[config.mk]
export PLATFORM = ihp-sg13g2
export DESIGN_NAME = rs_scheduler_flat
export DESIGN_NICKNAME = d
export VERILOG_FILES = /design/src/rtl/rs_scheduler_if.sv /design/src/rtl/rs_scheduler.sv /design/src/flat_wrapper.sv
export SDC_FILE = /design/constraint.sdc
export NUM_CORES = 1
export LEC_CHECK = 0
export CAP_MARGIN = 0
export CORE_MARGIN = 20
export CORE_UTILIZATION = 40
export CTS_CLUSTER_SIZE = 6
export DETAILED_ROUTE_END_ITERATION = 10
export DONT_BUFFER_PORTS = 1
export HOLD_SLACK_MARGIN = 0.08
export SYNTH_ARGS = -nofsm -noshare
export SYNTH_HDL_FRONTEND = slang
export SYNTH_SLANG_ARGS = --single-unit
[constraint.sdc]
create_clock -name clk -period 2.1 [get_ports clk]
set_clock_uncertainty 0.05 [all_clocks]
set_input_delay 0.315 -clock clk [delete_from_list [all_inputs] [get_ports clk]]
set_output_delay 0.315 -clock clk [all_outputs]
set_load 0.005 [all_outputs]
[src/rtl/rs_scheduler_if.sv]
// Shared scheduler types plus the dispatch, completion and register-read
// interfaces for rs_scheduler.
package core_pkg;
    parameter int RS_ENTRIES = 8;
    parameter int NUM_FUS    = 4;
    parameter int NUM_PREGS  = 128;
    parameter int IW         = $clog2(RS_ENTRIES);
    parameter int DW         = RS_ENTRIES * NUM_FUS;
    parameter int PW         = $clog2(NUM_PREGS);

    typedef struct packed {
        logic [PW-1:0] dst_preg;
        logic [PW-1:0] src1_preg;
        logic [PW-1:0] src2_preg;
        logic [31:0]   imm_val;
        logic [31:0]   pc;
        logic          instr_valid;
    } disp_packet_t;
endpackage

interface sched_disp_if;
    import core_pkg::*;
    logic             disp_valid;
    disp_packet_t     disp_pkt;
    logic [DW-1:0]    dependency_mask;
    logic [IW-1:0]    rs_entry_idx;
    logic             rs_full;

    modport master (output disp_valid, disp_pkt, dependency_mask,
                    input  rs_entry_idx, rs_full);
    modport slave  (input  disp_valid, disp_pkt, dependency_mask,
                    output rs_entry_idx, rs_full);
endinterface

interface sched_exec_if;
    import core_pkg::*;
    logic          complete_valid;
    logic [IW-1:0] complete_idx;

    modport master (output complete_valid, complete_idx);
    modport slave  (input  complete_valid, complete_idx);
endinterface

interface sched_rr_if;
    import core_pkg::*;
    logic         fire_valid;
    disp_packet_t sched_pkt;

    modport master (output fire_valid, sched_pkt);
    modport slave  (input  fire_valid, sched_pkt);
endinterface

[src/rtl/rs_scheduler.sv]
// Reservation-station scheduler: payload RAM, wakeup matrix, fixed-priority select.
// Define SCHED_ASSERT_EN to compile in simulation-only protocol assertions.
module rs_scheduler
    import core_pkg::*;
(
    input  logic                  clk,
    input  logic                  rst,
    output logic [RS_ENTRIES-1:0] local_ready_mask,
    input  logic [DW-1:0]         global_ready_mask,
    sched_disp_if.slave           disp_if,
    sched_exec_if.slave           exec_if,
    sched_rr_if.master            reg_read_if
);
    logic [RS_ENTRIES-1:0] entry_valid;
    logic [RS_ENTRIES-1:0] issued;
    logic [DW-1:0]         dep_row [RS_ENTRIES];
    disp_packet_t          payload_ram [RS_ENTRIES];

    logic [RS_ENTRIES-1:0] reqs_in;
    logic [RS_ENTRIES-1:0] reqs_out;
    logic [RS_ENTRIES-1:0] grant_oh;
    logic [IW-1:0]         grant_idx;
    logic                  grant_valid;
    logic [IW-1:0]         alloc_idx;
    logic                  alloc_found;
    logic                  rs_full;
    logic                  disp_accept;

    always_comb begin
        alloc_idx   = '0;
        alloc_found = 1'b0;
        for (int unsigned i = 0; i < RS_ENTRIES; i++) begin
            if (!entry_valid[i] && !alloc_found) begin
                alloc_idx   = IW'(i);
                alloc_found = 1'b1;
            end
        end
    end

    assign rs_full              = &entry_valid;
    assign disp_if.rs_full      = rs_full;
    assign disp_if.rs_entry_idx = alloc_idx;
    assign disp_accept          = disp_if.disp_valid && !rs_full;

    always_comb begin
        reqs_in = '0;
        for (int unsigned i = 0; i < RS_ENTRIES; i++)
            reqs_in[i] = entry_valid[i] & ~issued[i] & (dep_row[i] == '0);
    end

    // Lowest index wins; grant_oh is recovered as the bit removed from reqs_out.
    always_comb begin
        reqs_out    = reqs_in;
        grant_idx   = '0;
        grant_valid = |reqs_in;
        for (int unsigned i = 0; i < RS_ENTRIES; i++) begin
            if (reqs_in[i] && (reqs_out == reqs_in)) begin
                reqs_out[i] = 1'b0;
                grant_idx   = IW'(i);
            end
        end
        grant_oh = reqs_in ^ reqs_out;
    end

    always_ff @(posedge clk) begin
        if (rst) begin
            entry_valid             <= '0;
            issued                  <= '0;
            local_ready_mask        <= '0;
            reg_read_if.fire_valid  <= 1'b0;
            reg_read_if.sched_pkt   <= '0;
            for (int unsigned i = 0; i < RS_ENTRIES; i++)
                dep_row[i] <= '0;
        end else begin
            for (int unsigned i = 0; i < RS_ENTRIES; i++)
                dep_row[i] <= dep_row[i] & ~global_ready_mask;
            issued <= issued | grant_oh;
            if (disp_accept) begin
                entry_valid[alloc_idx] <= 1'b1;
                issued[alloc_idx]      <= 1'b0;
                dep_row[alloc_idx]     <= disp_if.dependency_mask & ~global_ready_mask;
            end
            // Dealloc is last so it wins over a same-cycle grant on that entry.
            if (exec_if.complete_valid) begin
                entry_valid[exec_if.complete_idx] <= 1'b0;
                issued[exec_if.complete_idx]      <= 1'b0;
            end
            reg_read_if.fire_valid <= grant_valid;
            local_ready_mask       <= grant_oh;
            if (grant_valid)
                reg_read_if.sched_pkt <= payload_ram[grant_idx];
        end
    end

    always_ff @(posedge clk) begin
        if (!rst && disp_accept)
            payload_ram[alloc_idx] <= disp_if.disp_pkt;
    end

`ifdef SCHED_ASSERT_EN
    always_ff @(posedge clk) begin
        if (!rst) begin
            assert (!(disp_if.disp_valid && rs_full))
                else $error("rs_scheduler: dispatch while full");
            assert ($onehot0(local_ready_mask))
                else $error("rs_scheduler: local_ready_mask not one-hot");
            if (exec_if.complete_valid)
                assert (entry_valid[exec_if.complete_idx] && issued[exec_if.complete_idx])
                    else $error("rs_scheduler: complete on invalid or unissued entry");
        end
    end
`endif
endmodule

[src/flat_wrapper.sv]
// flat-port wrapper written by rule: the top's interface ports become plain ports
module rs_scheduler_flat import core_pkg::*;
  (clk, rst, local_ready_mask, global_ready_mask, disp_if_disp_valid, disp_if_disp_pkt, disp_if_dependency_mask, disp_if_rs_entry_idx, disp_if_rs_full, exec_if_complete_valid, exec_if_complete_idx, reg_read_if_fire_valid, reg_read_if_sched_pkt);
  sched_disp_if disp_if_i ();
  sched_exec_if exec_if_i ();
  sched_rr_if reg_read_if_i ();
  input  logic clk;
  input  logic rst;
  output logic [RS_ENTRIES-1:0] local_ready_mask;
  input  logic [DW-1:0] global_ready_mask;
  input wire logic [$bits(disp_if_i.disp_valid)-1:0] disp_if_disp_valid;
  input wire logic [$bits(disp_if_i.disp_pkt)-1:0] disp_if_disp_pkt;
  input wire logic [$bits(disp_if_i.dependency_mask)-1:0] disp_if_dependency_mask;
  output wire logic [$bits(disp_if_i.rs_entry_idx)-1:0] disp_if_rs_entry_idx;
  output wire logic [$bits(disp_if_i.rs_full)-1:0] disp_if_rs_full;
  input wire logic [$bits(exec_if_i.complete_valid)-1:0] exec_if_complete_valid;
  input wire logic [$bits(exec_if_i.complete_idx)-1:0] exec_if_complete_idx;
  output wire logic [$bits(reg_read_if_i.fire_valid)-1:0] reg_read_if_fire_valid;
  output wire logic [$bits(reg_read_if_i.sched_pkt)-1:0] reg_read_if_sched_pkt;
  assign disp_if_i.disp_valid = disp_if_disp_valid;
  assign disp_if_i.disp_pkt = disp_if_disp_pkt;
  assign disp_if_i.dependency_mask = disp_if_dependency_mask;
  assign disp_if_rs_entry_idx = disp_if_i.rs_entry_idx;
  assign disp_if_rs_full = disp_if_i.rs_full;
  assign exec_if_i.complete_valid = exec_if_complete_valid;
  assign exec_if_i.complete_idx = exec_if_complete_idx;
  assign reg_read_if_fire_valid = reg_read_if_i.fire_valid;
  assign reg_read_if_sched_pkt = reg_read_if_i.sched_pkt;
  rs_scheduler u_core (.clk(clk), .rst(rst), .local_ready_mask(local_ready_mask), .global_ready_mask(global_ready_mask), .disp_if(disp_if_i), .exec_if(exec_if_i), .reg_read_if(reg_read_if_i));
endmodule
Word level (Yosys, flattened, before mapping)
Memory sizes are Yosys's and may differ from the RTL's. A register that Yosys moved wholly into a read port is not among the register bits.
Index checks and enable logic that the tools add are counted.
{ "word_totals": {"ff_bits": 25, "ramBits": 944, "inputBits": 157, "output_inout_bits": 99, "elab_cells": 164, "mem_count": 2} }
{ "classes": {"n_lt_le_gt_ge": 4, "n_eq_ne": 6, "mux": 54, "bitwise_logic": 51, "reduce_logical": 43} }
{ "memory_table": {"columns": ["name", "words", "word_bits", "read_ports", "rd_clocked_by_memory_dff", "wr", "line", "source"], "rows": [
  ["u_core.payload_ram", 8, 86, 1, 1, 1, "rs_scheduler.sv:17", "disp_packet_t payload_ram [RS_ENTRIES];"],
  ["u_core.dep_row", 8, 32, 8, 0, 9, "rs_scheduler.sv:16", "logic [DW-1:0] dep_row [RS_ENTRIES];"]
]} }
{ "op_table": {"columns": ["op", "n"], "rows": [
  ["bitwise AND 32 bit", 9],
  ["zero test 32 bit", 8],
  ["two-way mux 32 bit", 8],
  ["two-way mux 8 bit", 6],
  ["inverter 32 bit", 1],
  ["two-way mux 3 bit", 10],
  ["two-way mux 1 bit", 26],
  ["bitwise AND 8 bit", 3],
  ["logical AND 1 bit", 18],
  ["bitwise AND 1 bit", 16],
  ["inverter 8 bit", 2],
  ["bitwise OR 8 bit", 2],
  ["zero test 1 bit", 15],
  ["inverter 1 bit", 9],
  ["less-than comparator 3 x 4 -> 1 bit, second input constant", 2],
  ["bitwise OR 1 bit", 8],
  ["AND reduction 8 bit", 1],
  ["OR reduction 8 bit", 1],
  ["XOR 8 bit", 1],
  ["== test 7 bit", 1],
  ["demux 1 bit (select 3 bit)", 2],
  ["== test 6 bit", 1],
  [">= comparator 3 x 1 -> 1 bit, second input constant", 2],
  ["== test 5 bit", 1],
  ["other kinds (4)", 5]
]} }

Longest topological paths before layout
{ "logic_depth": {"depth_word": 31, "depth_mapped": 14, "depth_no_buf": 8} }

Worst setup path before layout
Ideal clock, no wire load.
{ "synth_path": {"path_kind": "reg-to-reg", "from": "memory u_core.dep_row[0][18] (netlist name)", "to": "register, netlist name u_core.reg_read_if.sched_pkt[18]", "setup_ns": 0.118, "arrival_time_ns": 1.707, "t_required_ns": 1.932, "setup_slack_ns": 0.225, "path_stages_with_launch": 13, "n_path_buf": 4, "period_less_slack_ns": 1.875, "cell_sequence": "dfrbpq_1 nor4_1 nand4_1 nor4_1 buf_8 nor2_2 a221oi_1 buf_4 buf_16 buf_16 mux2_2 a22oi_1 and3_1"} }
{ "synth_rtl": {"columns": ["element", "line"], "rows": [
  ["start: declaration", "rs_scheduler.sv:16"]
]} }

==> flow_metrics.env <==
export IMPL_violations="fanout limit, setup timing"
export IMPL_p_leak_nw=7540
export IMPL_hold_viol_final=0
export IMPL_start_util=0.403
export IMPL_grt_max_degree=136
export IMPL_dp_hpwl_mm=143
export IMPL_clock_power_share=0.423
export IMPL_worstPathArrival_ns=2.57
export IMPL_dp_slack_ns=-0.749
export IMPL_cp_startpoint="u_core.dep_row[2][25]"
export IMPL_grt_pass1_wl_mm=291
export IMPL_tritoncts="done"
export IMPL_drtIter0Drc=1699
export IMPL_avgSynthCellArea_um2=20.2
export IMPL_stdcell_count=6083
export IMPL_core_mm2=0.221
export IMPL_routedWlPerCell_um=32.6
export IMPL_rows=124
export IMPL_antenna_found_initial=2
export IMPL_power_total_mw=56.2
export IMPL_placed_area_mm2=0.0990
export IMPL_pwr_share_seq=0.521
export IMPL_setup_tns_ns=-13.86
export IMPL_die_w_um=511
export IMPL_use_metal3=0.160
export IMPL_clkSinkCount=1055
export IMPL_first_pass_iters=5
export IMPL_switching_share=0.164
export IMPL_ys_seq_area_frac=0.581
export IMPL_ys_types=39
export IMPL_hold_path_end="u_core.reg_read_if.sched_pkt[35]"
export IMPL_slew_violations=0
export IMPL_die_area_mm2=0.262
export IMPL_gr_usage_metal2=0.229
export IMPL_netlist_instances=4403
export IMPL_grt_pass1_vias=37100
export IMPL_r2r_start="u_core.dep_row[2][25]"
export IMPL_hold_path_class="in -> reg"
export IMPL_drive_gt1_frac=0.113
export IMPL_yosys_area_share_xor_xnor=0
export IMPL_min_path_cells=2
export IMPL_fin_crit_ns=2.31
export IMPL_ios=256
export IMPL_synth_seq_cells=1055
export IMPL_grt_use_metal4=0.00131
export IMPL_tightestPinTransition_ns=0.481
export IMPL_htree_levels=5
export IMPL_cts_root_buffer_cell="buf_16"
export IMPL_clock_path_buffers=4
export IMPL_synth_compound_area_share=0.0930
export IMPL_slew_headroom=0.808
export IMPL_finalWirelength_mm=198
export IMPL_ys_warn_count=1
export IMPL_clk_latency_ns=0.42
export IMPL_yosys_area_share_simple=0.107
export IMPL_power_density_mw_per_mm2=495
export IMPL_fmax_ghz=0.434
export IMPL_post_route_period_util=1.10
export IMPL_vias_per_cell=5.81
export IMPL_crit_fanout=8
export IMPL_io_buffers=0
export IMPL_r2r_slack_ns=-0.21
export IMPL_tap_cell_count=0
export IMPL_cp_data_required_time_ns=2.36
export IMPL_drt_antenna_violating_nets=0
export IMPL_grt_most_used_layer="Metal2"
export IMPL_status="finished, violations left"
export IMPL_setup_slack_ns=-0.206
export IMPL_finalSetupViolCount=86
export IMPL_holdWs_ns=0.117
export IMPL_vdd_drop_max_uv=15100
export IMPL_final_cell_area_mm2=0.114
export IMPL_start_kind="register"
export IMPL_min_from="rst"
export IMPL_switchingPower_mw=9.23
export IMPL_end_kind="register"
export IMPL_synthMuxAreaShare=0.147
export IMPL_grt_overflow_total=0
export IMPL_critPathKind="reg -> reg"
export IMPL_nets=6224
export IMPL_gp_congestion=0.515
export IMPL_area_growth_pct=27.9
export IMPL_numCtsBuffers=225
export IMPL_p_int_mw=47.0
export IMPL_drc_errors=0
export IMPL_utilization=0.515
export IMPL_drv_fanout=1
export IMPL_dpl_cell_count=5662
export IMPL_rsz0062_at_grt="yes"
export IMPL_clk_pin_slew_ns=0.02
export IMPL_grt_use_total=0.0959
export IMPL_p_comb_frac=0.056
export IMPL_syn_cell_area_mm2=0.0889
export IMPL_synth_comb_area_leader="multiplexers"
export IMPL_vias=35400
export IMPL_drv_cap=0
export IMPL_die_h_um=511
export IMPL_reg2reg_to="u_core.reg_read_if.sched_pkt[54]"
export IMPL_worstRegToRegCells=13
==> repair_timing <==
item | 4_1_cts | 5_1_grt
endpoints found under the hold margin | 961 | 4
pin swaps | 71 | 67
setup buffers | 12 | 8
resized for setup | 61 | 42
hold buffers | 156 | 1
setup endpoints to repair | 90 | 247
==> worst max-delay path: stages (launching register included) <==
cell	delay, ns
dfrbpq_1	0.18
nor4_2	0.28
nand3_1	0.17
buf_4	0.12
nor4_2	0.15
buf_4	0.16
nor4_2	0.04
a221oi_1	0.19
buf_4	0.21
buf_16	0.12
buf_16	0.08
mux2_1	0.15
a22oi_1	0.14
and3_1	0.15
==> state kept, by name, summed over array words and instances (netlist names) <==
register	cells
u_core.payload_ram	688
u_core.dep_row	256
u_core.reg_read_if.sched_pkt	86
u_core.entry_valid	8
u_core.issued	8
u_core.local_ready_mask	8
u_core.reg_read_if.fire_valid	1
==> final cells by class <==
class                           instances  area, um^2
Multi-Input combinational cell       2594       31000
Fill cell                           11700      107000
Clock inverter                          1        5.44
Clock buffer                          241       10900
Antenna cell                            1        5.44
Inverter                              297        1620
Timing Repair Buffer                  839       10800
Tie cell                             1055        7660
Sequential cell                      1055       51700
==> how the worst max path moves through the flow <==
stage	cells past startpoint	slack [ns]	endpoint
2_1_floorplan	12	0.22	u_core.reg_read_if.sched_pkt[18]
3_3_place_gp	13	-0.68	u_core.reg_read_if.sched_pkt[73]
3_5_place_dp	13	-0.75	u_core.reg_read_if.sched_pkt[73]
4_1_cts	13	-0.21	u_core.reg_read_if.sched_pkt[45]
5_1_grt	14	-0.32	u_core.reg_read_if.sched_pkt[9]
6_report	13	-0.21	u_core.reg_read_if.sched_pkt[54]
==> metal layers <==
| metal | wire (um) | part of all wire |
|---|---|---|
| Metal2 | 103000 | 0.52 |
| Metal3 | 89800 | 0.45 |
| Metal4 | 5120 | 0.026 |
| Metal5 | 78 | 0.00039 |
==> cells in the mapped netlist (all sizes together) <==
cell type | n | share of area
nand2 | 702 | 0.057
and2 | 17 | 0.0018
inv | 297 | 0.018
a22oi | 13 | 0.0016
a21o | 42 | 0.0060
nand3 | 30 | 0.0031
nand2b | 25 | 0.0026
nand3b | 7 | 0.0010
a221oi | 180 | 0.029
and4 | 1 | 0.00016
mux2 | 717 | 0.15
or4 | 5 | 0.00084
nor2 | 55 | 0.0046
nor4 | 84 | 0.012
and3 | 16 | 0.0023
nor3 | 92 | 0.015
tiehi | 1 | 0.000082
buf | 456 | 0.054
or3 | 1 | 0.00014
o21ai | 216 | 0.022
nor2b | 13 | 0.0014
a21oi | 333 | 0.034
or2 | 35 | 0.0036
nand4 | 10 | 0.0012
dfrbpq | 1055 | 0.58
==> power groups by stage <==
| stage | logic, mW | clock network [mW] | registers [mW] |
|---|---|---|---|
| after global routing | 3.48 | 24.7 | 29.4 |
| after CTS | 3.08 | 23.9 | 29.3 |
| after detailed placement | 2.63 | 0 | 29.5 |
| after floorplan | 2.13 | 0 | 29.3 |
| final | 3.15 | 23.8 | 29.3 |
| after global placement | 2.58 | 0 | 29.5 |
==> cells in the final DEF, fill, tap and decap left out, types with 4 or more instances in the layout <==
cell type,n
tiehi,1055
dfrbpq_1,1053
nand2_1,700
mux2_1,700
buf_1,369
a21oi_1,331
inv_1,298
buf_16,272
o21ai_1,216
a221oi_1,180
dlygate4sd3_1,157
buf_2,126
buf_8,78
buf_4,78
nor3_2,74
nor4_1,61
nor2_1,49
a21o_1,42
or2_1,34
nand3_1,30
nand2b_1,23
nor4_2,23
nor3_1,18
mux2_2,17
and2_1,16
and3_1,15
a22oi_1,13
nor2b_1,11
nand4_1,10
nand3b_1,7
nor2_2,6
or4_1,4
==> kinds of logic after synthesis <==
| group | after synthesis |
|---|---|
| flip-flops | 1055 |
| buffers and inverters | 753 |
| AND/OR/NAND/NOR | 1093 |
| other | 1 |
| AO/OA/AOI/OAI | 784 |
| multiplexers | 717 |
Note: power is estimated with default switching activity, not from simulation.
